File: src/rtl/m2_generator_pkg.sv
// Shared definitions for the M2 clock generator: state encoding and default timing.
package m2_generator_pkg;

  // Default M2 timing in master_clock cycles
  localparam int unsigned M2_PERIOD_DEF = 24;
  localparam int unsigned M2_HIGH_DEF   = 15;

  // Width of the M2 rising-edge counter
  localparam int unsigned COUNT_W = 16;

  typedef enum logic [1:0] {
    STOPPED = 2'd0,
    HIGH    = 2'd1,
    LOW     = 2'd2
  } m2_state_e;

endpackage

File: src/rtl/m2_generator.sv
// M2 clock generator: produces a registered M2 clock of M2_PERIOD cycles with
// M2_HIGH cycles high, started/stopped by m2_run at whole-period boundaries.
// Ports:
//   master_clock - clock, all state updates on its rising edge
//   nreset       - asynchronous active-low reset
//   m2_run       - 1 requests free-running M2, 0 requests stop at end of period
//   count_clear  - synchronous clear of m2_count (wins over increment)
//   m2           - registered M2 clock
//   m2_rise      - one-cycle pulse in the first high cycle of M2
//   m2_fall      - one-cycle pulse in the first low cycle after a high phase
//   m2_stopped   - high while the generator is stopped
//   m2_count     - number of M2 rising edges since reset or clear (wraps)
module m2_generator
  import m2_generator_pkg::*;
#(
  parameter int unsigned M2_PERIOD = M2_PERIOD_DEF,
  parameter int unsigned M2_HIGH   = M2_HIGH_DEF
) (
  input  logic               master_clock,
  input  logic               nreset,
  input  logic               m2_run,
  input  logic               count_clear,
  output logic               m2,
  output logic               m2_rise,
  output logic               m2_fall,
  output logic               m2_stopped,
  output logic [COUNT_W-1:0] m2_count
);

  localparam int unsigned PHASE_W = (M2_PERIOD > 1) ? $clog2(M2_PERIOD) : 1;
  localparam logic [PHASE_W-1:0] HIGH_LAST   = PHASE_W'(M2_HIGH - 1);
  localparam logic [PHASE_W-1:0] PERIOD_LAST = PHASE_W'(M2_PERIOD - 1);

  // Reject timing that would give no high phase or no low phase
  if ((M2_HIGH < 1) || (M2_PERIOD < M2_HIGH + 1)) begin : g_param_check
    $error("m2_generator: need M2_HIGH >= 1 and M2_PERIOD >= M2_HIGH + 1");
  end

  m2_state_e            state_q, state_d;
  logic [PHASE_W-1:0]   phase_q, phase_d;
  logic                 rise_d, fall_d;
  logic [COUNT_W-1:0]   count_d;

  // Next-state, phase and edge-pulse logic; phase runs 0..M2_PERIOD-1 across HIGH and LOW
  always_comb begin
    state_d = state_q;
    phase_d = phase_q;
    rise_d  = 1'b0;
    fall_d  = 1'b0;
    case (state_q)
      STOPPED: begin
        if (m2_run) begin
          state_d = HIGH;
          phase_d = '0;
          rise_d  = 1'b1;
        end
      end
      HIGH: begin
        phase_d = phase_q + PHASE_W'(1);
        if (phase_q == HIGH_LAST) begin
          state_d = LOW;
          fall_d  = 1'b1;
        end
      end
      LOW: begin
        if (phase_q == PERIOD_LAST) begin
          // m2_run is only honoured here so a period is never cut short
          phase_d = '0;
          if (m2_run) begin
            state_d = HIGH;
            rise_d  = 1'b1;
          end else begin
            state_d = STOPPED;
          end
        end else begin
          phase_d = phase_q + PHASE_W'(1);
        end
      end
      default: begin
        state_d = STOPPED;
        phase_d = '0;
      end
    endcase
  end

  // Rising-edge counter; clear takes priority over a coincident rise
  always_comb begin
    count_d = m2_count;
    if (count_clear) begin
      count_d = '0;
    end else if (rise_d) begin
      count_d = m2_count + COUNT_W'(1);
    end
  end

  // State register and registered outputs, all derived from next-state values
  always_ff @(posedge master_clock or negedge nreset) begin
    if (!nreset) begin
      state_q    <= STOPPED;
      phase_q    <= '0;
      m2         <= 1'b0;
      m2_rise    <= 1'b0;
      m2_fall    <= 1'b0;
      m2_stopped <= 1'b1;
      m2_count   <= '0;
    end else begin
      state_q    <= state_d;
      phase_q    <= phase_d;
      m2         <= (state_d == HIGH);
      m2_rise    <= rise_d;
      m2_fall    <= fall_d;
      m2_stopped <= (state_d == STOPPED);
      m2_count   <= count_d;
    end
  end

endmodule
File: config.mk
export PLATFORM = ihp-sg13g2
export DESIGN_NAME = m2_generator
export DESIGN_NICKNAME = d
export VERILOG_FILES = /design/src/rtl/m2_generator_pkg.sv /design/src/rtl/m2_generator.sv
export SDC_FILE = /design/constraint.sdc
export NUM_CORES = 1
export LEC_CHECK = 0
export BUFFER_PORTS_ARGS = -buffer_cell sg13g2_buf_2
export CELL_PAD_IN_SITES_DETAIL_PLACEMENT = 1
export CELL_PAD_IN_SITES_GLOBAL_PLACEMENT = 1
export CORE_MARGIN = 20
export CORE_UTILIZATION = 47
export CTS_BUF_LIST = sg13g2_buf_2 sg13g2_buf_4 sg13g2_buf_8
export DETAILED_ROUTE_END_ITERATION = 16
export PLACE_DENSITY = 0.83
export SYNTH_ARGS = -nofsm -noshare
export SYNTH_HDL_FRONTEND = slang
export SYNTH_SLANG_ARGS = --single-unit
File: constraint.sdc
create_clock -name master_clock -period 1.4 [get_ports master_clock]
set_input_delay 0.42 -clock master_clock [delete_from_list [all_inputs] [get_ports master_clock]]
set_output_delay 0.42 -clock master_clock [all_outputs]
set_load 0.02 [all_outputs]
# == Yosys cells after proc, flatten, opt, wreduce, memory -nomap -nowiden ==
# Index checks and enable logic that the tools add are counted.
# word_totals
reg_bits,27
# op_classes
n_addsub,2
eq_ne,6
muxes,15
n_reduce_logical,3
# ops
op,count
16-bit 2-to-1 mux,2
16-bit by 1-bit adder with 16-bit output (second input constant),1
5-bit one-hot mux with 3 select lines,1
5-bit 2-to-1 mux,2
2-bit 2-to-1 mux,3
2-bit one-hot mux with 3 select lines,1
5-bit by 1-bit adder with 5-bit output (second input constant),1
5-bit by 4-bit == test with 1-bit output (second input constant),1
5-bit == test (second input constant),1
1-bit 2-to-1 mux,5
2-bit by 1-bit == test with 1-bit output (second input constant),2
2-bit logical NOT,2
2-bit == test (second input constant),1
2-bit inequality test (second input constant),1
1-bit one-hot mux with 2 select lines,1
2-bit nonzero test,1

# == Depth between registers and ports, before layout ==
# Gate-level depths: netlist (run 1).
# logic_depth
depth_word,5
ltp_mapped,7

# == Worst setup path after synthesis (run 1) ==
# Ideal clock, no wire load.
# synth_path
kind,input to register
startpoint,input port m2_run
endpoint,register m2_count[12]
setup_time_ns,0.122
arrival_ns,1.043
required_time_ns,1.278
slack_ns,0.235
path_stages,6
path_buffers,2
cell_sequence,nand2b_1 -> or4_1 -> buf_4 -> buf_16 -> a21oi_2 -> mux2_1
# synth_between
elab_chain_cells,4
# synth_lines
element,line_no,rtl
"start, declared",m2_generator.sv:21,"input logic m2_run,"
1-bit 2-to-1 mux (*),"m2_generator.sv:52, m2_generator.sv:69",
1-bit 2-to-1 mux,m2_generator.sv:66,if (phase_q == PERIOD_LAST) begin
1-bit one-hot mux with 2 select lines (*),m2_generator.sv:50,case (state_q)
2-bit nonzero test (no source line) (*),n/a,
"end signal, assigned",m2_generator.sv:113,m2_count <= count_d;
"end, declared",m2_generator.sv:27,output logic [COUNT_W-1:0] m2_count
# Every way passes the cells marked *; elsewhere a longest branch is shown, timed or not.
# A chain may end at the register's enable or synchronous reset.

# == Final worst setup path (run 1) ==
# layout_path
startpoint,register phase_q[0]
endpoint,register m2_count[3]
# layout_between
elab_chain_cells,4
# layout_lines
element,line_no,rtl
"start, declared",m2_generator.sv:40,"logic [PHASE_W-1:0] phase_q, phase_d;"
"start signal, assigned",m2_generator.sv:108,phase_q <= phase_d;
5-bit == test,m2_generator.sv:66,
1-bit 2-to-1 mux,m2_generator.sv:66,
1-bit one-hot mux with 2 select lines,m2_generator.sv:50,
2-bit nonzero test (no source line),n/a,
# No other way between the ends.

==> summary.txt, run 1 <==
Power and ir drop
  – Pleak: 144 nW
  – Design Power: 0.00184 W
  – Pwr/cell area: 604 nW/µm²
  – Maximum VDD drop: 5.03 mV

Synth
  – Syn nets: 172
  – Post-synth cell types: 27
  – Yosys top cell by area: dfrbpq_1
  – Synth Register Bits: 26
  – Avg Inst Size Synth: 16.6 µm²
  – Cell count after synthesis: 168
  – Post-synth top area share: 0.456
  – Sequential share of the synthesized area: 0.456
  – Dominant cells by area after synthesis: dfrbpq_1, mux2_1, nor2b_1
  – Synthesis warning total: 1
  – Post-Syn Area: 2790 µm²

Cells and area
  – Finished Layout Cells: 202
  – # nets final: 206
  – Share of cells above drive strength 1: 0.188
  – Final core occ: 0.553
  – Final Cell Area: 3050 µm²
  – # diodes: 0
  – Layout Area Growth over Synthesis: 9.16%

Clock network
  – Post-CTS Setup Inserts: 0
  – CTS buffer count: 5
  – Max H-tree Level: 2
  – Register clock-pin slew on the reported worst setup and hold paths: 50 ps
  – Root buf cell: buf_4
  – Post-CTS Resized: 0
  – Clock Latency Late Sink: 190 ps
  – CTS tree: done
  – CTS Sinks: 26
  – Hold-fix buffers at CTS: 0
  – Maximum root-to-sink buffer count: 2

Drt
  – DRC viols: 0
  – DRT Wirelength: 5240 µm
  – Wire per inst: 25.9 µm
  – Post-route ant nets: 0
  – Vias per cell: 6.23
  – Detailed-route via count: 1258
  – DRT Pass-1 Iters: 4
  – Initial drt markers: 105

Setup path
  – Crit path kind: reg -> reg
  – Crit. End Element: flip-flop
  – R2R depth: 5
  – Crit path from: phase_q[0]
  – CP startpoint kind: flip-flop
  – FF-to-FF End: m2_count[3]
  – Critical Path RT: 1480 ps
  – Flop2flop setup slack: 170 ps
  – Critical R2R Launch: phase_q[0]
  – Worst-path fanout max: 7
  – WP data arrival: 1310 ps
  – Setup crit end: m2_count[3]

Floorplanning
  – Tapcell Cnt: 0
  – I/O pins: 24
  – Die Ht: 117 µm
  – Starting Density: 0.507
  – Width of the die: 117 µm
  – Full die area: 13700 µm²
  – Core area: 5520 µm²
  – FP Rows: 19

Min path
  – Hold path start: phase_q[2]
  – Tightest Hold Check Type: reg -> reg

STA
  – Fin Hold WS: 350 ps
  – # setup viols final: 0
  – RSZ-0062 raised after global routing: no
  – Clock Skew: 5.51 ps
  – Max transition margin: 0.908
  – Worst-Margin Slew: 230 ps
  – Max-fanout violation count: 0
  – Tcrit/Tclk final: 0.882
  – Final Max Tran Viols: 0
  – Max Fclk: 0.810 GHz
  – Tmin final: 1230 ps
  – Hold Vio Cnt, Final: 0

Placement
  – Dpl hpwl: 4080 µm
  – Buffers added on ports: 23
  – Placed insts: 195
  – Area after DPL: 2970 µm²
  – RD Place Congestion: 0.489

Global route
  – Largest net degree at the start of global routing: 9
  – Initial antenna violation count: 0
  – GRT Overall Usage: 0.0547
  – First-pass GRT wire length: 8470 µm
  – GRT Residual Overflow: 0
  – Number of global-route vias before repair: 1322

Run
  – Max-cap violations: 0

Status
  – Status: finished, final reports clean
## stage by stage
step                      setup TNS [ps]  setup WS, ps
after floorplan                        0           235
after global placement                 0          64.7
after detailed placement           -55.6         -22.7
after CTS                              0           164
after global routing                   0          72.5
final                                  0           166
## cell families after synthesis
kind of cell / Yosys count / synth area share
mux: 15 / 0.0974
flops: 26 / 0.456
buf+inv: 16 / 0.0630
simple gates: 81 / 0.264
xor+xnor: 3 / 0.0156
compound gates: 27 / 0.105
## worst min path at each step
stage	slack (ps)	cells after the start	end
3_3_place_gp	300	2	phase_q[2]
6_report	350	2	phase_q[2]
5_1_grt	380	2	phase_q[2]
4_1_cts	350	2	phase_q[2]
2_1_floorplan	290	2	phase_q[2]
3_5_place_dp	340	2	phase_q[2]
## state kept, by name, indices dropped and copies added (netlist names)
signal and count:
m2_count 16, phase_q 5, m2 1, m2_fall 1
m2_rise 1, m2_stopped 1, state_q 1
## synth_stat cells
library cell / n
buf_1: 5
xnor2_1: 2
and4_1: 3
buf_16: 1
nor2b_1: 16
nand3_1: 5
nor2_1: 18
o21ai_1: 8
or2_1: 1
buf_4: 4
nand2_1: 11
and3_1: 4
mux2_1: 15
or3_1: 1
a21oi_1: 10
nand2b_1: 5
xor2_1: 1
or4_1: 1
buf_2: 1
a21o_1: 1
dfrbpq_1: 26
and2_1: 3
nor4_1: 1
nor3_1: 5
a21oi_2: 8
inv_1: 5
nand4_1: 7
## worst max-delay path, cell delays in order (launching register included)
cell and delay [ps]:
dfrbpq_1 260, nand3_1 130, or4_1 260, buf_1 160, a21oi_1 130, mux2_1 180
## per-layer routing
metal,global-route usage,vias up,wire length (µm)
Metal1,-,666,-
Metal2,0.150,562,2990
Metal3,0.0781,28,2050
Metal4,0,2,170
Metal5,0,-,26
## report_power, final
group	switching (W)	total, W	internal [W]
registers	0.0000746	0.00121	0.00113
clock network	0.000152	0.000288	0.000136
logic	0.000201	0.000345	0.000144
total	0.000428	0.00184	0.00141
## layout by cell type, fill, tap and decap left out
cell | netlist | routed
dfrbpq_1 | 26 | 26
buf_2 | 1 | 25
nor2_1 | 18 | 18
nor2b_1 | 16 | 16
mux2_1 | 15 | 15
buf_1 | 5 | 13
nand2_1 | 11 | 11
a21oi_1 | 10 | 10
o21ai_1 | 8 | 8
a21oi_2 | 8 | 8
inv_1 | 5 | 7
nand4_1 | 7 | 7
nand3_1 | 5 | 5
nand2b_1 | 5 | 5
nor3_1 | 5 | 5
buf_4 | 4 | 5
and3_1 | 4 | 4
and2_1 | 3 | 3
and4_1 | 3 | 3
xnor2_1 | 2 | 2
or3_1 | 1 | 1
or4_1 | 1 | 1
nor4_1 | 1 | 1
or2_1 | 1 | 1
a21o_1 | 1 | 1
xor2_1 | 1 | 1
## final cells by class
type                            instances  area (µm²)
Clock buffer                            5        72.6
Clock inverter                          2        10.9
Fill cell                             392        2470
Inverter                                5        27.2
Multi-Input combinational cell        126        1340
Sequential cell                        26        1270
Timing Repair Buffer                   38         321
No activity file was read; power rests on OpenSTA's default activity.
==> inputs of run 2 (changes only) <==
==> constraint.sdc (replaced) <==
create_clock -name master_clock -period 1.4 [get_ports master_clock]
set_input_delay 0 -clock master_clock [delete_from_list [all_inputs] [get_ports master_clock]]
set_output_delay 0 -clock master_clock [all_outputs]
set_load 0.02 [all_outputs]
==> summary.txt, run 2 (synthesis results as in run 1) <==
Cells and area
  – Most common cell after layout, fill and taps aside: dfrbpq_1
  – Register Area: 1270 µm²
  – # nets final: 206
  – Largest register FFs: 16
  – Share of cells above drive strength 1: 0.178
  – Biggest register: m2_count
  – # diodes: 0
  – Fillers: 381
  – Multi-input gate area: 1340 µm²
  – Commonest non-fill, non-tap cells in the layout: dfrbpq_1, buf_2, nor2_1
  – Top Registers: m2_count: 16 flops, phase_q: 5 flops
  – Layout Area Growth over Synthesis: 9.03%

Power and ir drop
  – Pleak: 148 nW
  – Int Power: 0.00141 W
  – Sequential cell fraction of total power: 0.654
  – Maximum VDD drop: 4.41 mV
  – Clk network pwr share: 0.166
  – Sw frac: 0.236
  – Sw Pwr: 0.000437 W
  – Combinational power share: 0.179
  – Design Power: 0.00185 W
  – Pwr/cell area: 607 nW/µm²

Floorplanning
  – FP Rows: 19
  – Core area: 5520 µm²
  – Width of the die: 117 µm
  – Starting Density: 0.507
  – Full die area: 13700 µm²
  – I/O pins: 24
  – Die Ht: 117 µm
  – Tapcell Cnt: 0

Global route
  – Largest net degree at the start of global routing: 9
  – First-pass GRT wire length: 8440 µm
  – GRT Residual Overflow: 0
  – Number of global-route vias before repair: 1292
  – Initial antenna violation count: 0
  – GRT Overall Usage: 0.0542

Clock network
  – CTS tree: done
  – Post-CTS Setup Inserts: 0
  – Maximum root-to-sink buffer count: 2
  – Hold-fix buffers at CTS: 0
  – Post-CTS Resized: 0
  – Register clock-pin slew on the reported worst setup and hold paths: 50 ps
  – Clock Latency Late Sink: 200 ps
  – Max H-tree Level: 2
  – Root buf cell: buf_4
  – CTS buffer count: 5
  – CTS Sinks: 26

Setup path
  – Crit path kind: reg -> reg
  – Crit. End Element: flip-flop
  – Crit-path cells: nand3_1, or4_1, buf_1, a21oi_2, mux2_1
  – Worst path bufs/invs: 1
  – CP startpoint kind: flip-flop
  – Worst path slowest cell: dfrbpq_1
  – Critical Path RT: 1490 ps
  – Slowest stage delay, CP: 270 ps
  – Worst-path fanout max: 8
  – Crit path from: phase_q[0]
  – Critical R2R Launch: phase_q[0]
  – CP delay by family, top: simple AND/OR/NAND/NOR gates
  – WP data arrival: 1320 ps

Min path
  – Tightest Hold Check Type: in -> async

Drt
  – DRT Wirelength: 5290 µm
  – DRT Pass-1 Iters: 4
  – Vias per cell: 6.28
  – Initial drt markers: 55
  – DRC viols: 0
  – Detailed-route via count: 1268
  – Wire per inst: 26.2 µm
  – Post-route ant nets: 0

STA
  – # setup viols final: 0
  – Tcrit/Tclk final: 0.885
  – Final Max Tran Viols: 0
  – Final TNS setup: 0 ps
  – Max-fanout violation count: 0
  – Clock Skew: 8.27 ps
  – Max Fclk: 0.807 GHz
  – Max transition margin: 0.892
  – RSZ-0062 raised after global routing: no
  – Hold Vio Cnt, Final: 0
  – Worst-Margin Slew: 270 ps
  – Tmin final: 1240 ps

Placement
  – Dpl hpwl: 4040 µm
  – RD Place Congestion: 0.489
  – Buffers added on ports: 23

Run
  – Max-cap violations: 0

Status
  – Status: finished, final reports clean
## run 2: cell count changes in the layout (fill, tap and decap cells not counted)
| cell | before | now |
|---|---|---|
| buf_1 | 13 | 15 |
| buf_2 | 25 | 23 |
## run 2: metal layers
metal   GRT usage  wire length [µm]  up-vias
Metal1          -                 -      666
Metal2      0.144              2990      583
Metal3     0.0812              2240       17
Metal4          0                53        2
Metal5          0                 5        -
## run 2: area by class of cell
cell class | count | share of cell area
flip-flops and latches | 26 | 0.418
multi-input cells | 126 | 0.441
clock buffers | 5 | 0.0238
inverters | 5 | 0.00893
clock inverters | 2 | 0.00357
repair buffers | 38 | 0.104
## run 2: stage by stage
step / hold WS [ps] / utilization / cell area (µm²) / worst slack [ps] / cells
after floorplan: 97.0 / - / 2790 / 289 / 168
after global placement: 225 / 0.537 / 2960 / 242 / 195
after detailed placement: 238 / 0.537 / 2960 / 171 / 195
after CTS: 30.4 / 0.552 / 3050 / 162 / 202
after global routing: 27.7 / 0.552 / 3050 / 61.9 / 202
final: 32.4 / 0.552 / 3050 / 161 / 202
## run 2: path summary, 6_finish.rpt
check                               end  slack (ps)  cells after the start
setup reg to reg            m2_count[9]         160                      5
setup / recovery            m2_count[9]         160                      5
max in group asynchronous    phase_q[2]        1050                      2
hold reg to reg              phase_q[2]         330                      2
hold / removal             m2_count[11]          30                      1
min in group master_clock    m2_stopped          40                      3
## run 2: worst reg2reg max path, stage by stage, from the launching register on
cell and delay, ps:
dfrbpq_1 270, nand3_1 140, or4_1 230, buf_1 210, a21oi_2 110, mux2_1 170
## run 2: power by group through the flow
stage	Sequential [W]	Combinational (W)	Clock [W]
finish	0.00121	0.000331	0.000307
detailed placement	0.00122	0.000332	0
floorplan	0.00121	0.000250	0
CTS	0.00121	0.000334	0.000314
global placement	0.00121	0.000316	0
global route	0.00122	0.000372	0.000335
==> inputs of run 3 (changes only) <==
--- a/config.mk
+++ b/config.mk
@@ -12,7 +12,9 @@
 export CORE_UTILIZATION = 47
 export CTS_BUF_LIST = sg13g2_buf_2 sg13g2_buf_4 sg13g2_buf_8
 export DETAILED_ROUTE_END_ITERATION = 16
+export HOLD_SLACK_MARGIN = 0.12
 export PLACE_DENSITY = 0.83
+export SLEW_MARGIN = 20
 export SYNTH_ARGS = -nofsm -noshare
 export SYNTH_HDL_FRONTEND = slang
 export SYNTH_SLANG_ARGS = --single-unit
==> summary.txt, run 3 (synthesis results as in run 1) <==
Status
  – Status: finished, final reports clean

Power and ir drop
  – Combinational power share: 0.182
  – Design Power: 0.00186 W
  – Maximum VDD drop: 4.50 mV
  – Pwr/cell area: 600 nW/µm²
  – Pleak: 145 nW
  – Sw frac: 0.237
  – Sw Pwr: 0.000440 W
  – Sequential cell fraction of total power: 0.653
  – Int Power: 0.00142 W
  – Clk network pwr share: 0.165

STA
  – Tmin final: 1250 ps
  – Final TNS setup: 0 ps
  – Max-fanout violation count: 0
  – Final Max Tran Viols: 0
  – Worst-Margin Slew: 276 ps
  – Tcrit/Tclk final: 0.893
  – Clock Skew: 7.12 ps
  – Max transition margin: 0.890
  – # setup viols final: 0
  – Max Fclk: 0.800 GHz
  – RSZ-0062 raised after global routing: no
  – Hold Vio Cnt, Final: 0

Floorplanning
  – FP Rows: 19
  – Core area: 5520 µm²
  – Starting Density: 0.507
  – Tapcell Cnt: 0
  – Full die area: 13700 µm²
  – I/O pins: 24
  – Die Ht: 117 µm
  – Width of the die: 117 µm

Setup path
  – Critical R2R Launch: phase_q[0]
  – Flop2flop setup slack: 150 ps
  – WP data arrival: 1340 ps
  – Crit. End Element: flip-flop
  – Worst-path fanout max: 8
  – Worst path bufs/invs: 1
  – Crit path kind: reg -> reg
  – Critical Path RT: 1480 ps
  – Worst path slowest cell: dfrbpq_1
  – Slowest stage delay, CP: 270 ps
  – CP delay by family, top: simple AND/OR/NAND/NOR gates
  – Crit path from: phase_q[0]
  – Crit-path cells: nand3_1, or4_1, buf_1, a21oi_2, mux2_1
  – CP startpoint kind: flip-flop

Clock network
  – CTS Sinks: 26
  – CTS buffer count: 5
  – Maximum root-to-sink buffer count: 2
  – Max H-tree Level: 2
  – Clock Latency Late Sink: 200 ps
  – CTS tree: done
  – Root buf cell: buf_4
  – Register clock-pin slew on the reported worst setup and hold paths: 50 ps
  – Post-CTS Resized: 0

Cells and area
  – # nets final: 209
  – Layout Area Growth over Synthesis: 10.8%
  – Share of cells above drive strength 1: 0.176
  – Commonest non-fill, non-tap cells in the layout: dfrbpq_1, buf_2, nor2_1
  – Most common cell after layout, fill and taps aside: dfrbpq_1
  – Top Registers: m2_count: 16 flops, phase_q: 5 flops
  – # diodes: 0
  – Largest register FFs: 16
  – Fillers: 380
  – Biggest register: m2_count

Drt
  – DRT Pass-1 Iters: 4
  – Post-route ant nets: 0
  – Detailed-route via count: 1283
  – Wire per inst: 26.0 µm
  – DRC viols: 0
  – Vias per cell: 6.26
  – DRT Wirelength: 5330 µm
  – Initial drt markers: 50

Run
  – Max-cap violations: 0

Global route
  – Number of global-route vias before repair: 1300
  – Initial antenna violation count: 0
  – First-pass GRT wire length: 8500 µm
  – Largest net degree at the start of global routing: 9
  – GRT Overall Usage: 0.0546
  – GRT Residual Overflow: 0

Placement
  – RD Place Congestion: 0.489
  – Buffers added on ports: 23
  – Dpl hpwl: 4040 µm

Min path
  – Hold path start: phase_q[2]
  – Tightest Hold Check Type: reg -> reg
==> run 3: per-stage QoR <==
| stage | hold slack (ps) | instances | cell area [µm²] | util | worst slack [ps] |
|---|---|---|---|---|---|
| floorplan | 97.0 | 168 | 2790 | - | 289 |
| global placement | 225 | 195 | 2960 | 0.537 | 242 |
| detailed placement | 238 | 195 | 2960 | 0.537 | 171 |
| CTS | 338 | 205 | 3100 | 0.561 | 162 |
| global route | 371 | 205 | 3100 | 0.561 | 52.4 |
| finish | 334 | 205 | 3100 | 0.561 | 150 |
==> run 3: per-layer routing <==
metal | routed length, µm | up-vias | track usage
Metal5 | 0 | - | 0
Metal4 | 113 | 0 | 0
Metal3 | 2250 | 30 | 0.0815
Metal2 | 2970 | 582 | 0.145
Metal1 | - | 671 | -
==> run 3: repair_timing <==
action                     4_1_cts  5_1_grt
hold buffers                     3        0
setup buffers                    0        0
hold endpoints to repair        10        0
setup endpoints to repair        0        0
==> run 3: final timing paths <==
check                      cells after the start            to
max reg2reg                                    5   m2_count[9]
min reg2reg                                    2    phase_q[2]
min in group asynchronous                      2  m2_count[11]
min                                            2    phase_q[2]
max                                            5   m2_count[9]
max in group asynchronous                      3    phase_q[2]
==> run 3: power by group through the flow <==
stage	clock (W)	sequential [W]	combinational, W
after floorplan	0	0.00121	0.000250
after global placement	0	0.00121	0.000316
after detailed placement	0	0.00122	0.000332
after CTS	0.000314	0.00121	0.000339
after global routing	0.000335	0.00122	0.000377
final	0.000307	0.00121	0.000338
==> run 3: worst reg2reg max path, stage by stage, from the launching register on <==
cell	delay (ps)
dfrbpq_1	270
nand3_1	140
or4_1	230
buf_1	220
a21oi_2	110
mux2_1	170
==> run 3: final cells by class <==
cell class	count	area, µm²	area share
Clock buffer	5	72.6	0.0234
Clock inverter	2	10.9	0.00352
Inverter	5	27.2	0.00879
Multi-Input combinational cell	126	1340	0.434
Sequential cell	26	1270	0.411
Timing Repair Buffer	41	367	0.118
